===== src/rtl/snell_pkg.sv =====
// Shared types and widths for the Snell's-law refraction controller.
// Holds the controller state set, the latched job payload and the sine scaling helper.
package snell_pkg;

    localparam int unsigned ANG_W  = 7;
    localparam int unsigned SIN_W  = 9;
    localparam int unsigned IDX_W  = 4;
    localparam int unsigned PROD_W = 13;
    localparam int unsigned CNT_W  = 3;

    typedef enum logic [3:0] {
        IDLE,
        S1_ISSUE,
        S1_WAIT,
        TIR_ISSUE,
        TIR_WAIT,
        TIR_CMP,
        BS_ISSUE,
        BS_WAIT,
        BS_CMP,
        FIN
    } state_t;

    typedef struct packed {
        logic [ANG_W-1:0] theta1;
        logic [IDX_W-1:0] n1;
        logic [IDX_W-1:0] n2;
    } snell_job_t;

    // sin value scaled by a refractive index, kept at full product width
    function automatic logic [PROD_W-1:0] scale_sin(input logic [SIN_W-1:0] s,
                                                    input logic [IDX_W-1:0] n);
        return PROD_W'(s) * PROD_W'(n);
    endfunction

endpackage


===== src/rtl/snell_lat_cnt.sv =====
// Down-counter that times the wait for the external sine unit.
// Loaded on each sine issue; expire_c is high once the count has drained to zero.
module snell_lat_cnt
    import snell_pkg::*;
(
    input  logic             clk,
    input  logic             rst,
    input  logic             load,
    input  logic [CNT_W-1:0] load_val,
    output logic             expire_c
);

    logic [CNT_W-1:0] cnt;

    always_ff @(posedge clk) begin
        if (rst) begin
            cnt <= '0;
        end else if (load) begin
            cnt <= load_val;
        end else if (cnt != '0) begin
            cnt <= cnt - CNT_W'(1);
        end
    end

    assign expire_c = (cnt == '0);

endmodule


===== src/rtl/snell_ctrl.sv =====
// Refraction-angle controller: finds the largest theta2 with sin(theta2)*n2 <= sin(theta1)*n1
// by binary search over a shared, externally instantiated sine unit.
module snell_ctrl
    import snell_pkg::*;
#(
    parameter int unsigned SIN_LAT = 1,
    parameter int unsigned ANG_MAX = 90
) (
    input  logic             clk,
    input  logic             rst,
    input  logic             start,
    input  logic [ANG_W-1:0] theta1,
    input  logic [IDX_W-1:0] n1,
    input  logic [IDX_W-1:0] n2,
    output logic [ANG_W-1:0] sin_x,
    input  logic [SIN_W-1:0] sin_y,
    output logic             busy,
    output logic             done,
    output logic [ANG_W-1:0] theta2,
    output logic             tir,
    output logic             err
);

    localparam logic [ANG_W-1:0] ANG_MAX_V = ANG_W'(ANG_MAX);
    // WAIT states span SIN_LAT cycles; the sample is taken in the state that follows
    localparam logic [CNT_W-1:0] LAT_LOAD  = CNT_W'(SIN_LAT - 1);

    state_t           state, next_state;
    snell_job_t       job, job_d;
    logic [PROD_W-1:0] target, target_d;
    logic [ANG_W-1:0] lo, hi, mid;
    logic [ANG_W-1:0] lo_d, hi_d, mid_d;
    logic [ANG_W-1:0] sin_x_d, theta2_d;
    logic             tir_d, err_d;
    logic             cnt_load;
    logic             expire_c;
    logic             illegal_c;
    logic [ANG_W:0]   sum_c;
    logic [ANG_W-1:0] mid_c;
    logic [PROD_W-1:0] prod_c;

    snell_lat_cnt u_lat_cnt (
        .clk      (clk),
        .rst      (rst),
        .load     (cnt_load),
        .load_val (LAT_LOAD),
        .expire_c (expire_c)
    );

    assign illegal_c = (theta1 > ANG_MAX_V) || (n1 == '0) || (n2 == '0);
    assign sum_c     = {1'b0, lo} + {1'b0, hi} + (ANG_W+1)'(1);
    assign mid_c     = ANG_W'(sum_c >> 1);
    assign prod_c    = scale_sin(sin_y, job.n2);

    // State register and registered datapath/outputs
    always_ff @(posedge clk) begin
        if (rst) begin
            state  <= IDLE;
            job    <= '0;
            target <= '0;
            lo     <= '0;
            hi     <= '0;
            mid    <= '0;
            sin_x  <= '0;
            theta2 <= '0;
            tir    <= 1'b0;
            err    <= 1'b0;
            busy   <= 1'b0;
            done   <= 1'b0;
        end else begin
            state  <= next_state;
            job    <= job_d;
            target <= target_d;
            lo     <= lo_d;
            hi     <= hi_d;
            mid    <= mid_d;
            sin_x  <= sin_x_d;
            theta2 <= theta2_d;
            tir    <= tir_d;
            err    <= err_d;
            busy   <= (next_state != IDLE) && (next_state != FIN);
            done   <= (next_state == FIN);
        end
    end

    // Next-state and datapath update
    always_comb begin
        next_state = state;
        job_d      = job;
        target_d   = target;
        lo_d       = lo;
        hi_d       = hi;
        mid_d      = mid;
        sin_x_d    = sin_x;
        theta2_d   = theta2;
        tir_d      = tir;
        err_d      = err;
        cnt_load   = 1'b0;

        unique case (state)
            IDLE: begin
                if (start) begin
                    job_d    = '{theta1: theta1, n1: n1, n2: n2};
                    theta2_d = '0;
                    tir_d    = 1'b0;
                    err_d    = 1'b0;
                    if (illegal_c) begin
                        err_d      = 1'b1;
                        next_state = FIN;
                    end else begin
                        next_state = S1_ISSUE;
                    end
                end
            end
            S1_ISSUE: begin
                sin_x_d    = job.theta1;
                cnt_load   = 1'b1;
                next_state = S1_WAIT;
            end
            S1_WAIT: begin
                if (expire_c) next_state = TIR_ISSUE;
            end
            TIR_ISSUE: begin
                // sin_y still reflects theta1 here; sin_x only moves on this edge
                target_d   = scale_sin(sin_y, job.n1);
                sin_x_d    = ANG_MAX_V;
                cnt_load   = 1'b1;
                next_state = TIR_WAIT;
            end
            TIR_WAIT: begin
                if (expire_c) next_state = TIR_CMP;
            end
            TIR_CMP: begin
                if (prod_c < target) begin
                    tir_d      = 1'b1;
                    theta2_d   = ANG_MAX_V;
                    next_state = FIN;
                end else begin
                    lo_d       = '0;
                    hi_d       = ANG_MAX_V;
                    next_state = BS_ISSUE;
                end
            end
            BS_ISSUE: begin
                mid_d      = mid_c;
                sin_x_d    = mid_c;
                cnt_load   = 1'b1;
                next_state = BS_WAIT;
            end
            BS_WAIT: begin
                if (expire_c) next_state = BS_CMP;
            end
            BS_CMP: begin
                if (prod_c <= target) begin
                    lo_d = mid;
                end else begin
                    hi_d = mid - ANG_W'(1);
                end
                if (lo_d == hi_d) begin
                    theta2_d   = lo_d;
                    next_state = FIN;
                end else begin
                    next_state = BS_ISSUE;
                end
            end
            FIN: begin
                next_state = IDLE;
            end
            default: begin
                next_state = IDLE;
            end
        endcase
    end

endmodule


===== config.mk =====
export PLATFORM = asap7
export DESIGN_NAME = snell_ctrl
export DESIGN_NICKNAME = d
export VERILOG_FILES = /design/src/rtl/snell_pkg.sv /design/src/rtl/snell_lat_cnt.sv /design/src/rtl/snell_ctrl.sv
export SDC_FILE = /design/constraint.sdc
export NUM_CORES = 1
export LEC_CHECK = 0
export BUFFER_PORTS_ARGS = -buffer_cell BUFx3_ASAP7_75t_R
export CAP_MARGIN = 20
export CORE_MARGIN = 1.2
export CORE_UTILIZATION = 56
export CORNER = TC
export CTS_BUF_LIST = BUFx8_ASAP7_75t_R BUFx16f_ASAP7_75t_R
export DETAILED_ROUTE_END_ITERATION = 8
export PLACE_DENSITY = 0.84
export SYNTH_ARGS = -nofsm -noshare
export SYNTH_HDL_FRONTEND = slang
export SYNTH_SLANG_ARGS = --single-unit

===== constraint.sdc =====
# times in ps, capacitances in fF
create_clock -name clk -period 700 [get_ports clk]
set_input_delay 35 -clock clk [delete_from_list [all_inputs] [get_ports clk]]
set_output_delay 35 -clock clk [all_outputs]
set_load 0.5 [all_outputs]

# Word level (Yosys, flattened, before mapping)
# Index checks and enable logic that the tools add are counted.
# W data, S select, Z words.
# op_classes
n_addsub,4
n_mul,2
magnitude_cmp,3
n_eq_ne,15
mux,26
n_reduce_logical,19
# ops
cell,count
$mux W7,9
$pmux W7 S3,2
$pmux W4 S9,1
$mux W4,7
$pmux W7 S2,2
$mul A9 B4 Y13,2
$eq A4 B3 Y1 const B,4
$le A13 B13 Y1,1
$lt A13 B13 Y1,1
$logic_not A4 Y1,3
$reduce_bool A3 Y1,3
$add A7 B7 Y8,1
$add A8 B1 Y8 const B,1
$eq A4 B2 Y1 const B,2
$eq A4 B4 Y1 const B,2
$ne A2 B2 Y1 const B,4
$eq A7 B7 Y1,1
$gt A7 B7 Y1 const B,1
$sub A7 B1 Y7 const B,1
$eq A4 B1 Y1 const B,1
$mux W1,4
$ne A4 B4 Y1 const B,1
$reduce_and A2 Y1,2
$reduce_and A4 Y1,1
other kinds (10),12
# word_totals
reg_bits,74
in_bits,27
out_inout_bits,18
elab_cells,84

# Logic depth before layout (Yosys ltp)
# Gate-level depths: netlist of the first run.
# depth
depth_word,9
mapped_depth,25

# Modules after synthesis
# A second synthesis of the first run with hierarchy kept.
# hier_totals
hier_cells,860
area_unflattened_um2,102.337
# modules_own_cells
module,n_inst,cells_per_inst,area_per_inst_um2,seq_area_each_um2
snell_ctrl,1,842,100.092,20.704
snell_lat_cnt,1,18,2.245,0.875

# Worst setup path after synthesis of the first run
# No wires, ideal clock.
# synth_timing
path_kind,register to register
from,reg job[2] in the netlist's numbering
to,reg hi[0]
setup_ps,17.1
arrival_time_ps,793.7
path_slack_ps,-110.8
stages_incl_launch_ff,23
synth_period_minus_slack_ps,810.8
cell_sequence,DFFHQNx1 -> BUFx6f -> INVx4 -> BUFx2 -> AND2x2 -> FAx1 -> INVx1 -> FAx1 -> XOR2x2 -> AND2x2 -> AO21x1 -> XOR2x2 -> AND2x2 -> OR4x1 -> OR5x1 -> OR5x1 -> OA211x2 -> BUFx2 -> BUFx2 -> AND2x2 -> NOR2x1 -> AO32x1 -> AND2x2
# synth_between
elab_chain_cells,5
# synth_lines
element,line,source
"start, declared",snell_ctrl.sv:29,"snell_job_t job, job_d;"
"start signal, assigned",snell_ctrl.sv:72,job <= job_d;
$mul A9 B4 Y13 *,snell_pkg.sv:33,return PROD_W'(s) * PROD_W'(n);
$le A13 B13 Y1,snell_ctrl.sv:154,if (prod_c <= target) begin
$mux W7,snell_ctrl.sv:154,
$mux W7,snell_ctrl.sv:100,unique case (state)
$pmux W7 S2,snell_ctrl.sv:100,
"end signal, assigned",snell_ctrl.sv:75,hi <= hi_d;
"end, declared",snell_ctrl.sv:31,"logic [ANG_W-1:0] lo, hi, mid;"
# Mark *: on every way between the ends. The rest lies on a longest branch, timed or not. The select of a mux whose other input is x is not followed.
# A chain may end at the register's enable or synchronous reset.

# Worst setup path after layout of the first run
# layout_timing
from,reg job[1] in the netlist's numbering
to,reg busy
# layout_between
elab_chain_cells,9
# layout_lines
element,line,source
$mul A9 B4 Y13 *,snell_pkg.sv:33,
$le A13 B13 Y1,snell_ctrl.sv:154,
$mux W7,snell_ctrl.sv:154,
$mux W7,snell_ctrl.sv:100,
$eq A7 B7 Y1,snell_ctrl.sv:159,if (lo_d == hi_d) begin
$mux W4,snell_ctrl.sv:159,
$pmux W4 S9 *,snell_ctrl.sv:100,
$ne A4 B4 Y1 / $reduce_bool A4 Y1 (equally long branches),snell_ctrl.sv:81,busy <= (next_state != IDLE) && (next_state != FIN);
$logic_and A1 B1 Y1 *,snell_ctrl.sv:81,
"end signal, assigned",snell_ctrl.sv:81,
"end, declared",snell_ctrl.sv:17,"output logic busy,"
# Marks and branches as above.

==> results.json, run 1 <==
{
  "wl_m4_um": 212,
  "grt_pass1_wl_um": 3422,
  "h-tree-depth": 3,
  "grt_pass1_vias": 7295,
  "syn_avg_cell_area_um2": 0.1172,
  "critical_path_buf_inv_count": 6,
  "final_cell_mix": "151 x BUFx3, 116 x INVx1, 76 x AND2x2, 74 x DFFHQNx1, 58 x NAND2x1",
  "clk_pin_slew_worst_paths_ps": 18,
  "final_common_cell": "BUFx3",
  "die_h_um": 15.87,
  "crit_arrival_ps": 806,
  "vias": 7937,
  "fin_crit_sh_pct": 109.2,
  "gp_congestion": 0.5864,
  "grt_overflow_total": 0,
  "clockBufferDepth": 2,
  "nets": 1051,
  "hold_ws_ps": 9.774,
  "cellPowerDensity_nw_per_um2": 9775,
  "crit_path_max_fanout": 8,
  "synth_ff_type": "DFFHQNx1",
  "finalClockSkew_ps": 3.934,
  "drive_above_1_share_pct": 45.42,
  "crit_path_cell_trace": "INVx2, BUFx6f, BUFx6f, AND2x2, FAx1, INVx1, FAx1, OR2x2, OA211x2, OR5x1, AO21x1, OA31x2, AOI21x1, NOR2x1, OR5x1, OA211x2, BUFx6f, OR2x2, AO21x1, AND4x2, BUFx6f, NOR2x1, OA31x2",
  "dieWidth_um": 15.87,
  "maxCapViolations": 0,
  "path_class": "reg -> reg",
  "antenna_left": 0,
  "core_area_um2": 177.2,
  "synth_cell_types": 41,
  "finalMaxSlewViolations": 0,
  "placementRows": 49,
  "syn-cell-area_um2": 101.6,
  "max-slew-margin-rel_pct": 24.59,
  "max_freq_mhz": 1308,
  "cts_made_buffers": 9,
  "drt_iter0_drc": 225,
  "worstMarginPinSlew_ps": 241.3,
  "syn_nets": 930,
  "max_stage_delay_ps": 81,
  "grtUsageTotal_pct": 10.28,
  "drcViolationCount": 0,
  "crit_family": "simple AND/OR/NAND/NOR gates",
  "ys_warn_count": 1,
  "io_pins": 45,
  "endpoint_kind": "register",
  "grt_setup_unrepaired": "true",
  "worstSetupStartpointType": "register",
  "cts_tree": "done",
  "insertion_delay_ps": 56,
  "fin_crit_ps": 764.3,
  "cpMostUsedCell": "BUFx6f",
  "worstHoldPathType": "in -> reg",
  "ys_seq_area_share_pct": 21.24,
  "cp_slowest_cell": "FAx1",
  "power.total_mw": 1.161,
  "max-vdd-ir-drop_mv": 3.092,
  "clock-sinks": 74,
  "ys_seq_elements": 74,
  "synthCells": 867,
  "hold_viol_final": 0,
  "setup_viol": 27,
  "outcome": "complete, but fails checks",
  "wl_per_cell_um": 1.909,
  "avgViaCountPerCell": 7.275,
  "drt-total-wl_um": 2083,
  "p_leak_nw": 121.2,
  "place.port_buffers": 44,
  "grt_max_degree": 40,
  "async_flop_share_pct": 0,
  "cts-root-buf": "BUFx8",
  "setup_ws_ps": -64.26,
  "wl_m2_um": 792,
  "start_util_pct": 57.35,
  "violations": "setup timing",
  "cp.required_ps": 742,
  "dpl.hpwl_um": 1639,
  "holdBufCountCts": 0,
  "dieArea_um2": 251.9,
  "drt_first_pass_iters": 4,
  "diodes": 0,
  "wl_m3_um": 1045,
  "area_growth_pct": 16.93
}
-- worst paths after layout --
path	depth (start not counted)	endpoint	from	slack [ps]
worst max-delay path	23	busy	job[1]	-64
worst min register to register	1	sin_x[5]	sin_x[5]	59
worst min-delay path	2	job[10]	theta1[2]	10
worst max register to register	23	busy	job[1]	-64
-- synth_stat cells (29+ instances only) --
library cell  instances  area (um2)
INVx1               119       5.205
AND2x2               83       7.261
DFFHQNx1             74       21.58
NAND2x1              59       5.161
OA211x2              54       6.299
AO21x1               50       4.374
BUFx2                46       3.353
AND3x1               38       3.324
NOR2x1               37       3.237
FAx1                 36       7.348
OA21x2               33       3.368
OR3x1                32       2.799
XNOR2x2              29       4.651
-- metrics by stage --
step           std cells  worst slack (ps)  TNS (ps)  instance area, um2  utilization [%]
2_1_floorplan        867            -93.63     -2074               101.8                -
3_3_place_gp        1056            -93.41     -1746               113.1            63.83
3_5_place_dp        1056            -106.6     -2055               113.1            63.83
4_1_cts             1085            -66.39     -1420               117.9            66.52
5_1_grt             1091            -86.79     -1904               118.8            67.06
6_report            1091            -64.26     -1290               118.8            67.06
-- per-layer routing --
metal / global-route usage [%] / part of all wire [%] / vias to the layer above
M1: - / - / 3103
M2: 24.40 / 38 / 4344
M3: 21.45 / 50 / 460
M4: 2.177 / 10 / 30
M5: 1.577 / 1.5 / 0
M6: 0 / 0 / 0
M7: 0 / 0 / -
-- sequential cells by signal, summed over array words and instances (netlist names) --
register and cells:
busy 1, done 1, err 1, hi 7
job 15, lo 7, mid 7, sin_x 7
state 4, target 13, theta2 7, tir 1
u_lat_cnt.cnt 3
-- cell type report --
cell class	instances	area (um2)
tap	98	2.858
sequential	74	21.58
clock inverter	5	0.7727
clock buffer	11	2.216
timing repair buffer	160	14.64
fill	866	58.36
multi-input combinational	623	71.41
inverter	120	5.336
-- cells by family after synthesis --
logic type | Yosys count | synth area share, %
xor+xnor | 48 | 7.605
buf+inv | 170 | 9.083
compound gates | 214 | 24.98
fa+ha+maj | 52 | 9.298
simple gates | 309 | 27.79
flops | 74 | 21.24
-- what timing repair did --
action                                  CTS  global route
setup buffers                            13             7
endpoints found under the setup margin   27            27
gates resized for setup                  15             8
pin swaps                                18            19
hold endpoints to repair                  0             0
-- power breakdown --
group,internal [mW],switching [mW]
logic,0.453,0.372
clock network,0.0680,0.0564
registers,0.180,0.0321
Power figures use the tool's default switching activity.
==> inputs of run 2 (changes only) <==
Settings changed: ABC_AREA set to 1, BUFFER_PORTS_ARGS -buffer_cell BUFx3_ASAP7_75t_R to -buffer_cell BUFx2_ASAP7_75t_R.
==> run 2 against run 1 <==
Net effect:
- cell area increased by 3.7%
- largest power group unchanged
- clock skew increased by 0.60 ps
- hold slack got worse by 6.6 ps
- routed wire length increased by 0.43%
- via count decreased by 2.2%
- critical path depth increased by 7
- the run still ends with setup timing unresolved
- count of clock-buffer cells in the layout decreased by 1
- sequential power decreased by 7%
==> results.json, run 2 <==
{
  "grtUsagem4_pct": 1.838,
  "clock-sinks": 74,
  "grtUsageTotal_pct": 10.21,
  "worstSetupStartpointType": "register",
  "fin_crit_ps": 776.6,
  "n_fill_cell": 783,
  "fin_crit_sh_pct": 110.9,
  "finalClockSkew_ps": 4.533,
  "synth_compound_area_share_pct": 23.30,
  "max_stage_delay_ps": 63,
  "grt_setup_unrepaired": "true",
  "syn_avg_cell_area_um2": 0.1162,
  "outcome": "complete, but fails checks",
  "max_freq_mhz": 1288,
  "placementRows": 49,
  "antenna_left": 0,
  "stdcell_area_um2": 123.2,
  "synthAdderAreaFrac_pct": 7.502,
  "worstMarginPinSlew_ps": 186.7,
  "cts_tree": "done",
  "dieArea_um2": 255.2,
  "yosys.area_share.simple_pct": 30.87,
  "globalRoutem2Util_pct": 23.47,
  "top_usage_layer": "M2",
  "maxCapViolations": 0,
  "finalMaxSlewViolations": 0,
  "holdBufCountCts": 0,
  "synthCells": 888,
  "diodes": 0,
  "area_growth_pct": 19.38,
  "endpoint_kind": "register",
  "synth_cell_types": 42,
  "final_common_cell": "INVx1",
  "syn-cell-area_um2": 103.2,
  "synth_area_leader_cell": "DFFHQNx1",
  "path_class": "reg -> reg",
  "final_cell_mix": "138 x INVx1, 137 x BUFx3, 108 x NOR2x1, 99 x NAND2x1, 74 x DFFHQNx1",
  "drt_first_pass_iters": 4,
  "crit_path_max_fanout": 7,
  "io_pins": 45,
  "nets": 1125,
  "multi_input_area_um2": 71.95,
  "setup_viol": 25,
  "wl_per_cell_um": 1.796,
  "grt_pass1_wl_um": 3508,
  "reg_top3": "job x15, target x13",
  "hold_ws_ps": 3.145,
  "clk_pin_slew_worst_paths_ps": 17,
  "insertion_delay_ps": 56,
  "largest_reg_flops": 15,
  "max-slew-margin-rel_pct": 41.67,
  "synth_comb_area_leader": "simple AND/OR/NAND/NOR gates",
  "swShare_pct": 46.98,
  "drcViolationCount": 0,
  "violations": "setup timing",
  "synth_area_leaders": "DFFHQNx1 21%, NOR2x1 9.7%, NAND2x1 8.6%",
  "drt_iter0_drc": 105,
  "cp_slowest_cell": "DFFHQNx1",
  "p_leak_nw": 120.7,
  "dpl.hpwl_um": 1666,
  "core_area_um2": 178.6,
  "fin_util_pct": 68.98,
  "drive_above_1_share_pct": 36.74,
  "tns_ps": -952.3,
  "use_m3_pct": 21.64,
  "worstHoldPathType": "in -> reg",
  "cp.required_ps": 738,
  "start_util_pct": 57.78,
  "cts_made_buffers": 9,
  "h-tree-depth": 3,
  "grt_pass1_vias": 7449,
  "async_flop_share_pct": 0,
  "synth.top_cell.area_share_pct": 20.91,
  "power.switching_mw": 0.6704,
  "yosysMostFrequentCell": "INVx1",
  "synth_xor_xnor_area_share_pct": 7.361,
  "dp_cells": 1122,
  "cts-root-buf": "BUFx8",
  "vias": 7759,
  "pre_cts_slack_ps": -85.77,
  "top_register": "job",
  "ys_seq_elements": 74,
  "pwr-share-clk_pct": 7.5,
  "die_h_um": 15.98,
  "finalNonFillerCells": 1165,
  "dieWidth_um": 15.98,
  "syn_nets": 951,
  "grt_max_degree": 26,
  "gp_congestion": 0.5797,
  "post_dp_cell_area_um2": 117.9,
  "power.total_mw": 1.427,
  "ys_warn_count": 1,
  "setup_ws_ps": -76.56,
  "hold_viol_final": 0,
  "max-vdd-ir-drop_mv": 4.769,
  "drt-total-wl_um": 2092,
  "grt_overflow_total": 0,
  "synth_ff_type": "DFFHQNx1",
  "clockBufferDepth": 2,
  "seq_area_um2": 21.58,
  "combPwrFrac_pct": 78.7,
  "internal_power_mw": 0.7564,
  "seq_power_share_pct": 13.8,
  "ys_seq_area_share_pct": 20.91,
  "avgViaCountPerCell": 6.660,
  "synthTopCellsByCount": "142 x INVx1, 115 x NOR2x1, 102 x NAND2x1",
  "cellPowerDensity_nw_per_um2": 11580,
  "place.port_buffers": 44,
  "crit_arrival_ps": 815
}
-- run 2: cell count changes after synthesis, sizes merged, moves of 18 or more --
cell and delta:
AOI21 +43, OAI21 +44, OA211 -47, OR2 -18, NAND2 +51, OR3 -22, AND3 -20, AO21 -22
XOR2 +23, NOR2 +87, AND2 -52, XNOR2 -24, INV +31
-- run 2: kinds of logic after synthesis --
kind of cell	Yosys count
AO/OA/AOI/OAI	216
XOR/XNOR	47
adder cells (fa/ha/maj)	39
buffers and inverters	184
flip-flops	74
AND/OR/NAND/NOR	328
-- run 2: timing repair --
action                                  4_1_cts  5_1_grt
setup buffers                                17       10
pin swaps                                    26       20
endpoints found under the setup margin       27       28
resized for setup                             6        4
-- run 2: area by class of cell --
cell class | count | area share (%)
Sequential cell | 74 | 17.51
Tap cell | 98 | 2.320
Clock buffer | 10 | 1.420
Timing Repair Buffer | 196 | 14.15
Inverter | 151 | 5.692
Multi-Input combinational cell | 630 | 58.40
Clock inverter | 6 | 0.4970
-- run 2: path summary, 6_finish.rpt --
check             depth (start not counted)  startpoint        end  slack [ps]
setup / recovery                         30      job[2]  theta2[1]         -77
hold / removal                            3   theta1[4]    job[12]           3
setup reg to reg                         30      job[2]  theta2[1]         -77
hold reg to reg                           1     job[12]    job[12]          55
-- run 2: power by group through the flow --
stage                     Sequential, mW  Clock (mW)  Combinational, mW
final                              0.197       0.106               1.12
after global placement             0.201           0               1.03
after detailed placement           0.202           0               1.04
after global routing               0.198       0.111               1.17
after floorplan                    0.190           0              0.833
after CTS                          0.197       0.107               1.08
-- run 2: worst max-delay path, delay by kind of cell (launching register included) --
kind / cells / cell delay [ps]
AO/OA/AOI/OAI: 3 / 45
XOR/XNOR: 1 / 29
adder cells (fa/ha/maj): 2 / 112
buffers and inverters: 4 / 95
flip-flops: 1 / 63
AND/OR/NAND/NOR: 20 / 409
-- run 2: per-layer routing --
metal  wire, um  vias up
M6            0        0
M2          757     4210
M1            -     3070
M7            0        -
M5           37        0
M3         1090      445
M4          206       34
==> inputs of run 3 (changes only) <==
Settings changed: SKIP_CTS_REPAIR_TIMING set to 1.
==> run 3 against run 2 <==
Net effect:
- the run still ends with setup timing unresolved
- first-iteration DRC count is 51% higher
- clock power hardly changed
- critical path depth did not move
- critical path type unchanged
- critical endpoint unchanged
- largest power group unchanged
==> results.json, run 3 (synthesis results as in run 2) <==
{
  "finalMaxSlewViolations": 0,
  "fin_crit_ps": 786.8,
  "placementRows": 49,
  "crit_arrival_ps": 825,
  "use_m3_pct": 20.02,
  "largest_reg_flops": 15,
  "vias": 7849,
  "worstMarginPinSlew_ps": 186.3,
  "wl_per_cell_um": 1.806,
  "seq_area_um2": 21.58,
  "die_h_um": 15.98,
  "pre_cts_slack_ps": -85.77,
  "reg_top3": "job x15, target x13",
  "drt_first_pass_iters": 5,
  "grt_pass1_vias": 7243,
  "wl_m2_um": 745,
  "drive_above_1_share_pct": 36.70,
  "start_util_pct": 57.78,
  "post_dp_cell_area_um2": 117.9,
  "setup_ws_ps": -86.81,
  "max_freq_mhz": 1271,
  "core_area_um2": 178.6,
  "grt_max_degree": 26,
  "r2r-end": "theta2[1]",
  "drt-total-wl_um": 2106,
  "drt_iter0_drc": 159,
  "grt_pass1_wl_um": 3349,
  "area_growth_pct": 20.05,
  "top_register": "job",
  "worstHoldPathType": "in -> reg",
  "cp-startpoint": "job[2]",
  "crit_path_max_fanout": 7,
  "grtUsageTotal_pct": 9.701,
  "diodes": 0,
  "r2r_cells": 30,
  "setup_viol": 16,
  "violations": "setup timing",
  "outcome": "complete, but fails checks",
  "dpl.hpwl_um": 1666,
  "power.total_mw": 1.487,
  "hold_viol_final": 0,
  "grt_setup_unrepaired": "true",
  "antenna_left": 0,
  "dieArea_um2": 255.2,
  "clockBufferDepth": 2,
  "finalClockSkew_ps": 4.671,
  "cellPowerDensity_nw_per_um2": 12000,
  "avgViaCountPerCell": 6.732,
  "cts_made_buffers": 9,
  "tns_ps": -1042,
  "fin_crit_sh_pct": 112.4,
  "dieWidth_um": 15.98,
  "nets": 1126,
  "final_cell_mix": "139 x INVx1, 133 x BUFx3, 111 x NOR2x1, 98 x NAND2x1, 74 x DFFHQNx1",
  "clk_pin_slew_worst_paths_ps": 17,
  "grt_overflow_total": 0,
  "h-tree-depth": 3,
  "place.port_buffers": 44,
  "cts_tree": "done",
  "multi_input_area_um2": 72.16,
  "drcViolationCount": 0,
  "p_leak_nw": 121.7,
  "globalRoutem2Util_pct": 22.88,
  "worstSetupStartpointType": "register",
  "top_usage_layer": "M2",
  "crit_path_end": "theta2[1]",
  "maxCapViolations": 0,
  "r2r_start": "job[2]",
  "n_fill_cell": 773,
  "clock-sinks": 74,
  "gp_congestion": 0.5797,
  "max-vdd-ir-drop_mv": 4.784,
  "cp_slowest_cell": "FAx1",
  "path_class": "reg -> reg",
  "cts-root-buf": "BUFx8",
  "final_common_cell": "INVx1",
  "stdcell_area_um2": 123.9,
  "endpoint_kind": "register",
  "max_stage_delay_ps": 72,
  "cp.required_ps": 738,
  "cpMostUsedCell": "NAND2x1",
  "hold_ws_ps": 2.933,
  "max-slew-margin-rel_pct": 41.78,
  "wl_m4_um": 218,
  "grtUsagem4_pct": 1.732,
  "wl_m3_um": 1105,
  "io_pins": 45,
  "rrSetupSlack_ps": -87,
  "insertion_delay_ps": 56
}
## run 3: where the power goes
group	switching [mW]	internal, mW
clock	0.0530	0.0537
sequential	0.0271	0.170
combinational	0.611	0.572
total	0.691	0.796
## run 3: how the worst min path moves through the flow
stage               cells past startpoint       from      end  slack, ps
floorplan                               2  theta1[3]  job[11]         42
detailed placement                      1    job[12]  job[12]         55
CTS                                     3  theta1[4]  job[12]          3
global route                            2      n1[1]   job[5]          2
global placement                        1    job[11]  job[11]         56
finish                                  3  theta1[4]  job[12]          3
## run 3: final cells by class
cell class,count,share of cell area [%]
repair buffers,197,14.44
clock inverters,6,0.4943
multi-input cells,630,58.24
clock buffers,10,1.412
well taps,98,2.307
flip-flops and latches,74,17.42
inverters,151,5.684
## run 3: stage by stage
| stage | utilization [%] | cells |
|---|---|---|
| after detailed placement | 65.98 | 1122 |
| after global routing | 69.36 | 1166 |
| after CTS | 67.31 | 1138 |
| after floorplan | - | 888 |
| final | 69.36 | 1166 |
| after global placement | 65.98 | 1122 |
## run 3: per-layer routing
metal  vias up  part of all wire [%]
M2        4284                    35
M7           -                     0
M3         464                    52
M1        3066                     -
M4          35                    10
M5           0                   1.8
M6           0                     0
## run 3: critical path: cells and delay by family (launching register included)
kind / cells / cell delay (ps)
flops: 1 / 63
fa+ha+maj: 1 / 72
xor+xnor: 3 / 96
buf+inv: 4 / 73
compound gates: 3 / 46
simple gates: 19 / 411
